**config.mk**
```make
export PLATFORM = ihp-sg13g2
export DESIGN_NAME = ifetch_unit
export DESIGN_NICKNAME = d
export VERILOG_FILES = /design/src/rtl/ifetch_pkg.sv /design/src/rtl/ifetch_next_pc.sv /design/src/rtl/ifetch_unit.sv
export SDC_FILE = /design/constraint.sdc
export NUM_CORES = 1
export LEC_CHECK = 0
export BUFFER_PORTS_ARGS = -buffer_cell sg13g2_buf_2
export CAP_MARGIN = 20
export CORE_AREA = 22 22 178 181
export DETAILED_ROUTE_END_ITERATION = 8
export DIE_AREA = 0 0 200 203
export GPL_TIMING_DRIVEN = 0
export PLACE_DENSITY_LB_ADDON = 0.05
export SLEW_MARGIN = 40
export SYNTH_ARGS = -nofsm -noshare
export SYNTH_HDL_FRONTEND = slang
export SYNTH_SLANG_ARGS = --single-unit
```
**constraint.sdc**
```tcl
create_clock -name clk -period 12.69 [get_ports clk]
set_clock_uncertainty 0.1 [all_clocks]
set_input_delay 3.807 -clock clk [delete_from_list [all_inputs] [get_ports clk]]
set_output_delay 3.807 -clock clk [all_outputs]
set_load 0.01 [all_outputs]
```
**src/rtl/ifetch_pkg.sv**
```systemverilog
// Shared types and constants for the instruction fetch unit.
package ifetch_pkg;

    localparam int          INST_W           = 32;
    localparam logic [31:0] RESET_PC_DEFAULT = 32'h0000_0000;
    localparam logic [31:0] NOP_INST         = 32'h0000_0013;

    typedef enum logic [1:0] {
        ST_BOOT       = 2'd0,
        ST_RUN        = 2'd1,
        ST_ECALL_WAIT = 2'd2,
        ST_FAULT      = 2'd3
    } fetch_state_e;

endpackage

```
**src/rtl/ifetch_next_pc.sv**
```systemverilog
// Combinational next-PC selection for the instruction being accepted,
// plus the misaligned-target check on taken jumps/branches.
module ifetch_next_pc
    import ifetch_pkg::*;
(
    input  logic [31:0] pc_i,
    input  logic        branch_i,
    input  logic        branch_taken_i,
    input  logic        jal_i,
    input  logic        jalr_i,
    input  logic [31:0] imm32_i,
    input  logic [31:0] rs1_data_i,
    output logic [31:0] next_pc_o,
    output logic [31:0] pc_plus4_o,
    output logic        misaligned_o
);

    logic [31:0] pc_rel;
    logic [31:0] jalr_tgt;
    logic        redirect;

    assign pc_plus4_o = pc_i + 32'd4;
    assign pc_rel     = pc_i + imm32_i;
    assign jalr_tgt   = (rs1_data_i + imm32_i) & 32'hFFFF_FFFE;

    always_comb begin
        next_pc_o = pc_plus4_o;
        redirect  = 1'b0;
        if (jalr_i) begin
            next_pc_o = jalr_tgt;
            redirect  = 1'b1;
        end else if (jal_i) begin
            next_pc_o = pc_rel;
            redirect  = 1'b1;
        end else if (branch_i && branch_taken_i) begin
            next_pc_o = pc_rel;
            redirect  = 1'b1;
        end
    end

    // Fall-through targets are always word aligned; only redirects can fault.
    assign misaligned_o = redirect & next_pc_o[1];

endmodule

```
**src/rtl/ifetch_unit.sv**
```systemverilog
// Instruction fetch unit: owns the PC, drives a 1-cycle-latency BRAM and
// presents one inst per cycle. Optional retire counter: IFETCH_RETIRE_CNT_EN.
module ifetch_unit
    import ifetch_pkg::*;
#(
    parameter logic [31:0] RESET_PC    = RESET_PC_DEFAULT,
    parameter int          IMEM_ADDR_W = 14
) (
    input  logic                   clk,
    input  logic                   rst,
    input  logic                   inst_ready,
    input  logic                   Branch,
    input  logic                   jal_flag,
    input  logic                   jalr_flag,
    input  logic                   ecall_flag,
    input  logic                   branch_taken,
    input  logic [31:0]            imm32,
    input  logic [31:0]            rs1_data,
    input  logic                   io_done,
    output logic [IMEM_ADDR_W-1:0] imem_addr,
    input  logic [INST_W-1:0]      imem_rdata,
    output logic [INST_W-1:0]      inst,
    output logic                   inst_valid,
    output logic [31:0]            pc,
    output logic [31:0]            pc_plus4,
    output logic                   fault,
    output logic [31:0]            retire_cnt
);

    fetch_state_e state_q, state_d;
    logic [31:0]  pc_q, pc_d;
    logic         fault_q, fault_d;
    logic [31:0]  next_pc;
    logic         misaligned;
    logic         accept;

    ifetch_next_pc u_next_pc (
        .pc_i           (pc_q),
        .branch_i       (Branch),
        .branch_taken_i (branch_taken),
        .jal_i          (jal_flag),
        .jalr_i         (jalr_flag),
        .imm32_i        (imm32),
        .rs1_data_i     (rs1_data),
        .next_pc_o      (next_pc),
        .pc_plus4_o     (pc_plus4),
        .misaligned_o   (misaligned)
    );

    assign inst_valid = (state_q == ST_RUN);
    assign accept     = inst_valid & inst_ready;
    assign inst       = imem_rdata;
    assign pc         = pc_q;
    assign fault      = fault_q;

    // Presenting the next address on accept gives back-to-back fetch; otherwise
    // re-reading pc keeps inst stable across stalls and waits.
    assign imem_addr  = accept ? next_pc[IMEM_ADDR_W+1:2] : pc_q[IMEM_ADDR_W+1:2];

    always_comb begin
        state_d = state_q;
        pc_d    = pc_q;
        fault_d = fault_q;
        case (state_q)
            ST_BOOT: state_d = ST_RUN;
            ST_RUN: begin
                if (accept) begin
                    if (misaligned) begin
                        state_d = ST_FAULT;
                        fault_d = 1'b1;
                    end else if (ecall_flag) begin
                        state_d = ST_ECALL_WAIT;
                        pc_d    = pc_plus4;
                    end else begin
                        pc_d    = next_pc;
                    end
                end
            end
            ST_ECALL_WAIT: if (io_done) state_d = ST_RUN;
            ST_FAULT:      state_d = ST_FAULT;
            default:       state_d = ST_BOOT;
        endcase
    end

    always_ff @(posedge clk) begin
        if (rst) begin
            state_q <= ST_BOOT;
            pc_q    <= RESET_PC;
            fault_q <= 1'b0;
        end else begin
            state_q <= state_d;
            pc_q    <= pc_d;
            fault_q <= fault_d;
        end
    end

`ifdef IFETCH_RETIRE_CNT_EN
    logic [31:0] retire_q;

    always_ff @(posedge clk) begin
        if (rst) begin
            retire_q <= 32'h0;
        end else if (accept) begin
            retire_q <= retire_q + 32'd1;
        end
    end

    assign retire_cnt = retire_q;
`else
    assign retire_cnt = 32'h0;
`endif

endmodule

```
==> run_results.csv, run 1 <==
group,metric,value,unit
critical_path,r2r_end,"pc[31]",
clocking,cts_resized,0,
critical_path,reg2reg_depth,17,
routing,route.metal4.wl,2415,um
clocking,cts_made_buffers,9,
clocking,cts_tree,"built",
sta,rsz0062_at_grt,"false",
sta,hold_violations,0,
routing,first_iter_violations,514,
place,gp_congestion,0.6543,
clocking,clock_sinks,35,
critical_path,crit_type,"in2out",
power,power.density,28.61,nW/um2
critical_path,worstSetupStartpointType,"input port",
run_status,run_status,"completed",
sta,tightest_slew,0.4621,ns
clocking,clockRootBuffer,"buf_8",
power,ir_worst_vdd,0.7830,mV
grt,grt_start_max_net_pins,9,
cells_and_area,drive_gt1_share,14.01,%
grt,grt.total_usage,12.42,%
critical_path,critPathCapture,"imem_addr[11]",
synth,synthesis.area,12450,um2
routing,route.detailed.drc,0,
sta,max_slew_margin,81.57,%
sta,slew_viol_final,0,
routing,vias,8428,
sta,drv_fanout,0,
critical_path,critPathCaptureType,"output port",
clocking,h-tree-depth,3,
clocking,cts_setup_buffers,0,
synth,synth_top_flop_cell,"dfrbpq_1",
cells_and_area,antenna_cells,0,
synth,yosysSeqAreaShare,13.77,%
grt,grt_pass1_vias,8240,
cells_and_area,stdcell_area,14840,um2
critical_path,setup.worst_path.start,"rs1_data[0]",
floorplan,initial_core_util,51.65,%
cells_and_area,final_net_count,1515,
place,dpl-instance-area,14600,um2
synth,syn_inst,1139,
synth,yosysWarningCount,1,
cells_and_area,syn2layout_area_growth,19.24,%
synth,synth.avg_cell_area,10.93,um2
sta,tns,0,ns
sta,finalCriticalPeriod,9.850,ns
critical_path,crit_required,8.78,ns
synth,yosys_register_bits,35,
critical_path,crit_fanout,7,
sta,setup_viol,0,
floorplan,pin_count,249,
grt,grt_pass1_wl,57360,um
grt,overflow,0,
clocking,clk_latency,0.18,ns
synth,yosysUniqueCellTypes,43,
floorplan,num_rows,41,
critical_path,r2r_slack,9.89,ns
routing,wl_per_cell,27.41,um
critical_path,rr_startpoint,"pc[10]",
sta,fin_crit_sh,77.62,%
floorplan,die_w,200,um
grt,antenna_found_initial,0,
place,port-buffer-count,148,
clocking,cts_buffer_depth,2,
clocking,clk_pin_slew,0.03,ns
power,cellLeakagePower,635.5,nW
routing,wl_metal3,18660,um
floorplan,n_tap_cell,0,
critical_path,cp.arrival,5.94,ns
run,maxCapViolations,0,
clocking,ctsHoldBuffers,0,
floorplan,core_area,24100,um2
routing,drt_wl_total,38720,um
routing,firstDrtPassIters,4,
floorplan,dieHeight,203,um
floorplan,die_area,40600,um2
place,dp_hpwl,32890,um
hold_path,hold_path_class,"reg2reg",
sta,fmax,101.5,MHz
routing,avgViaCountPerCell,5.965,
routing,ant_nets,0,
routing,wl_metal2,17640,um
==> layout make-up <==
| cell class | count | area, um2 |
|---|---|---|
| inverters | 60 | 328.4 |
| clock buffers | 9 | 212.3 |
| tie cells | 67 | 486.3 |
| multi-input cells | 866 | 8912 |
| flip-flops and latches | 35 | 1715 |
| repair buffers | 195 | 1684 |
| fillers | 1451 | 9259 |
| plain buffers | 176 | 1479 |
| clock inverters | 5 | 27.22 |
==> critical path: stages <==
cell and delay, ns:
buf_2 0.07, a21oi_2 0.09, a221oi_1 0.13, a221oi_1 0.22, buf_4 0.17, or3_2 0.11
nand3_1 0.11, a221oi_1 0.18, buf_1 0.21, nor3_1 0.07, o21ai_1 0.16, a21oi_1 0.11
mux2_1 0.15, a221oi_1 0.11, mux2_1 0.14, buf_2 0.09
==> cell usage in the layout (no fill, tap or decap), types with 14 or more instances in the layout <==
| cell type | Yosys | layout |
|---|---|---|
| buf_1 | 152 | 199 |
| buf_2 | 9 | 157 |
| o21ai_1 | 114 | 114 |
| nor2_1 | 102 | 102 |
| xnor2_1 | 99 | 99 |
| nand2_1 | 94 | 94 |
| a21oi_1 | 88 | 88 |
| inv_1 | 59 | 64 |
| nor3_1 | 45 | 45 |
| nand3_1 | 43 | 43 |
| xor2_1 | 40 | 40 |
| a221oi_1 | 39 | 39 |
| dfrbpq_1 | 35 | 35 |
| tiehi | 1 | 35 |
| a22oi_1 | 33 | 33 |
| tielo | 1 | 32 |
| a21o_1 | 24 | 24 |
| or2_1 | 23 | 23 |
| and2_1 | 22 | 22 |
| nand2b_1 | 21 | 21 |
| buf_8 | 5 | 14 |
==> registers in the layout, indices dropped and copies added, names as in the netlist <==
name and count:
pc 32, fault 1, state_q 2
==> worst min-delay path by stage <==
| stage | startpoint | end | slack [ns] | cells past startpoint |
|---|---|---|---|---|
| detailed placement | fault | fault | 0.20 | 2 |
| global route | fault | fault | 0.24 | 2 |
| finish | fault | fault | 0.21 | 2 |
| CTS | fault | fault | 0.21 | 2 |
| global placement | fault | fault | 0.19 | 2 |
| floorplan | state_q[0] | state_q[1] | 0.19 | 2 |
==> Yosys cell counts (all sizes together) (26+ instances only) <==
| cell type | count | area [um2] |
|---|---|---|
| a21oi | 89 | 812.9 |
| a221oi | 39 | 566.1 |
| a22oi | 33 | 358.0 |
| buf | 176 | 1479 |
| dfrbpq | 35 | 1715 |
| inv | 60 | 328.4 |
| nand2 | 96 | 704.0 |
| nand3 | 43 | 390.1 |
| nor2 | 105 | 772.9 |
| nor3 | 46 | 424.6 |
| o21ai | 114 | 1034 |
| or2 | 26 | 241.3 |
| xnor2 | 99 | 1437 |
| xor2 | 40 | 580.6 |
==> power breakdown <==
group          internal (mW)  switching (mW)  total, mW
registers              0.157         0.00242      0.159
logic                 0.0709           0.105      0.176
clock network         0.0532          0.0364     0.0901
==> layer usage <==
| layer | part of all wire (%) | track usage, % |
|---|---|---|
| Metal3 | 48 | 21.46 |
| Metal5 | 0.034 | 0 |
| Metal4 | 6.2 | 0.9181 |
| Metal2 | 46 | 27.98 |
==> metrics by stage <==
step	worst slack (ns)	power [mW]	cells	utilization [%]	hold slack, ns
6_report	2.840	0.4247	1413	61.59	0.2099
4_1_cts	2.827	0.4237	1413	61.59	0.2120
5_1_grt	2.611	0.4491	1413	61.59	0.2381
3_5_place_dp	2.838	0.3331	1399	60.59	0.2022
3_3_place_gp	2.815	0.3272	1352	59.18	0.1932
2_1_floorplan	3.271	0.2777	1204	-	0.1933
==> logic make-up (layout without fill, tap and decap cells) <==
logic type                after synthesis  in the layout  share of synthesized area [%]
AOI/OAI and AO/OA                     299            299                          24.71
xor gates and xnor gates              139            139                          16.21
DFF                                    35             35                          13.77
and+or+nand+nor                       421            421                          29.63
other                                   2             67                         0.1166
muxes                                   7              7                          1.035
buffers and inverters                 236            445                          14.52
Note: power is estimated with default switching activity, not from simulation.
==> inputs of run 2 (changes only) <==
- ABC_AREA: not set -> 1
- CORE_AREA: 22 22 178 181 -> 22 22 171 174
- DIE_AREA: 0 0 200 203 -> 0 0 193 196
- clock period: 12.69 -> 8.4 ns (I/O delays scaled with it)
==> run 2 against run 1 <==
  * Cell count down 4.7%
  * Sequential share of layout area up 1.7 points
  * Die area down 6.8%
  * Design area down 13%
  * Combinational power up 33%
  * Highest routed layer unchanged
  * Via count down 18%
  * Setup slack worse by 1.6 ns
==> run_results.csv, run 2 <==
group,metric,value,unit
place,gp_congestion,0.6657,
sta,slew_viol_final,0,
floorplan,core_area,22500,um2
synth,yosysUniqueCellTypes,36,
critical_path,crit_type,"in2out",
critical_path,critPathCaptureType,"output port",
clocking,clockRootBuffer,"buf_8",
run,maxCapViolations,0,
grt,grt_pass1_wl,47760,um
synth,synth.avg_cell_area,9.797,um2
place,pre_cts_ws,1.211,ns
routing,firstDrtPassIters,4,
critical_path,rr_startpoint,"pc[2]",
routing,drt_wl_total,31690,um
synth,ys_top_cells_by_count,"nand2_1 (250), inv_1 (162), a21oi_1 (112)",
grt,metal4_usage,0.3407,%
floorplan,pin_count,249,
routing,avgViaCountPerCell,5.116,
routing,route.detailed.drc,0,
critical_path,setup.worst_path.start,"imm32[0]",
clocking,clk_pin_slew,0.03,ns
cells_and_area,largest_reg_flops,32,
floorplan,die_w,193,um
cells_and_area,final_net_count,1448,
power,p_total,619.9,uW
synth,yosys_register_bits,35,
cells_and_area,finish.utilization,57.50,%
synth,yosysMostFrequentCell,"nand2_1",
synth,syn_inst,1063,
critical_path,cp.arrival,4.56,ns
sta,fin_crit_sh,85.45,%
sta,finalCriticalPeriod,7.177,ns
floorplan,initial_core_util,46.29,%
critical_path,r2r_end,"pc[30]",
routing,ant_nets,0,
grt,grt_start_max_net_pins,9,
grt,grt.busiest_layer,"Metal2",
clocking,cts_setup_buffers,0,
cells_and_area,stdcell_area,12940,um2
place,dp_hpwl,27490,um
clocking,cts_buffer_depth,2,
sta,tns,0,ns
synth,synth_top_flop_cell,"dfrbpq_1",
cells_and_area,syn2layout_area_growth,24.22,%
place,placed_cells,1332,
sta,whs,0.1903,ns
routing,first_iter_violations,267,
clocking,cts_made_buffers,9,
sta,setup_viol,0,
clocking,ctsHoldBuffers,0,
power,ir_worst_vdd,1.292,mV
critical_path,reg2reg_depth,30,
grt,grt_use_metal2,27.50,%
sta,tightest_slew,0.4788,ns
power,power.density,47.92,nW/um2
critical_path,crit_required,5.78,ns
routing,wl_per_cell,23.55,um
grt,grt.total_usage,11.09,%
cells_and_area,antenna_cells,0,
grt,antenna_found_initial,0,
sta,rsz0062_at_grt,"false",
clocking,cts_tree,"built",
sta,max_slew_margin,80.91,%
grt,overflow,0,
clocking,clk_latency,0.17,ns
synth,synth_top_area_cell,"nand2_1",
hold_path,hold_path_class,"reg2reg",
critical_path,r2r_slack,5.11,ns
clocking,clock_sinks,35,
routing,vias,6886,
power,cellLeakagePower,639.4,nW
critical_path,worstSetupStartpointType,"input port",
run_status,run_status,"completed",
cells_and_area,final_cell_mix,"nand2_1 (250), buf_2 (182), inv_1 (167)",
routing,route.metal4.wl,1111,um
routing,wl_metal2,16510,um
cells_and_area,drive_gt1_share,20.13,%
place,port-buffer-count,182,
critical_path,critPathCapture,"imem_addr[13]",
cells_and_area,final_common_cell,"nand2_1",
synth,synthesis.area,10410,um2
grt,metal3_usage,17.56,%
clocking,h-tree-depth,3,
synth,yosysWarningCount,1,
synth,synth_top_area_share,17.42,%
synth,yosysSeqAreaShare,16.46,%
critical_path,crit_fanout,4,
floorplan,num_rows,40,
floorplan,n_tap_cell,0,
sta,fin_ws,1.223,ns
sta,drv_fanout,0,
routing,wl_metal3,13990,um
cells_and_area,instances_no_fill,1346,
clocking,cts_resized,0,
sta,hold_violations,0,
sta,fmax,139.3,MHz
floorplan,dieHeight,196,um
synth,synth.area.top_cells,"nand2_1 (17%), dfrbpq_1 (16%), a21oi_1 (9.8%), inv_1 (8.5%), nand3_1 (6.0%)",
floorplan,die_area,37830,um2
grt,grt_pass1_vias,6967,
place,dpl-instance-area,12700,um2
## run 2: logic make-up after synthesis
kind of cell	after synthesis	synth area share, %
AOI/OAI and AO/OA	199	18.43
xor gates and xnor gates	42	5.854
buffers and inverters	263	17.46
DFF	35	16.46
other	2	0.1394
and+or+nand+nor	522	41.66
## run 2: power breakdown
group,switching (mW),internal [mW],total (mW)
Clock,0.0562,0.0805,0.137
Sequential,0.00823,0.240,0.248
Combinational,0.140,0.0939,0.234
Total,0.205,0.415,0.620
## run 2: layout make-up
class | count | area, um2
buffer | 91 | 860.0
clock buffer | 9 | 212.3
clock inverter | 5 | 27.22
fill | 1464 | 9562
inverter | 172 | 958.0
multi-input combinational | 763 | 6868
sequential | 35 | 1715
tie | 67 | 486.3
timing repair buffer | 204 | 1811
## run 2: worst min-delay path by stage
| stage | start | slack, ns | cells past startpoint | endpoint |
|---|---|---|---|---|
| detailed placement | fault | 0.18 | 2 | fault |
| global placement | fault | 0.18 | 2 | fault |
| finish | fault | 0.19 | 2 | fault |
| global route | fault | 0.21 | 2 | fault |
| floorplan | state_q[1] | 0.18 | 2 | state_q[1] |
| CTS | fault | 0.19 | 2 | fault |
## run 2: metal layers
layer,up-vias,part of all wire (%)
Metal1,3808,-
Metal2,2915,52
Metal3,154,44
Metal4,9,3.5
Metal5,-,0.27
## run 2: critical path, stage by stage
cell and delay [ns]:
buf_2 0.07, nand2_2 0.08, o21ai_1 0.18, nand2_2 0.08
nand2_1 0.07, nand4_1 0.14, nand2_1 0.06, nand2b_1 0.08
nand3_1 0.06, nand3_1 0.12, nand2b_2 0.06, nand3b_1 0.10
nand2_1 0.08, nand3_1 0.12, nand2_2 0.06, nand3_1 0.11
nand2_2 0.06, nand3_1 0.10, nand3b_1 0.07, nand3_1 0.09
inv_1 0.06, a21oi_1 0.08, buf_2 0.11
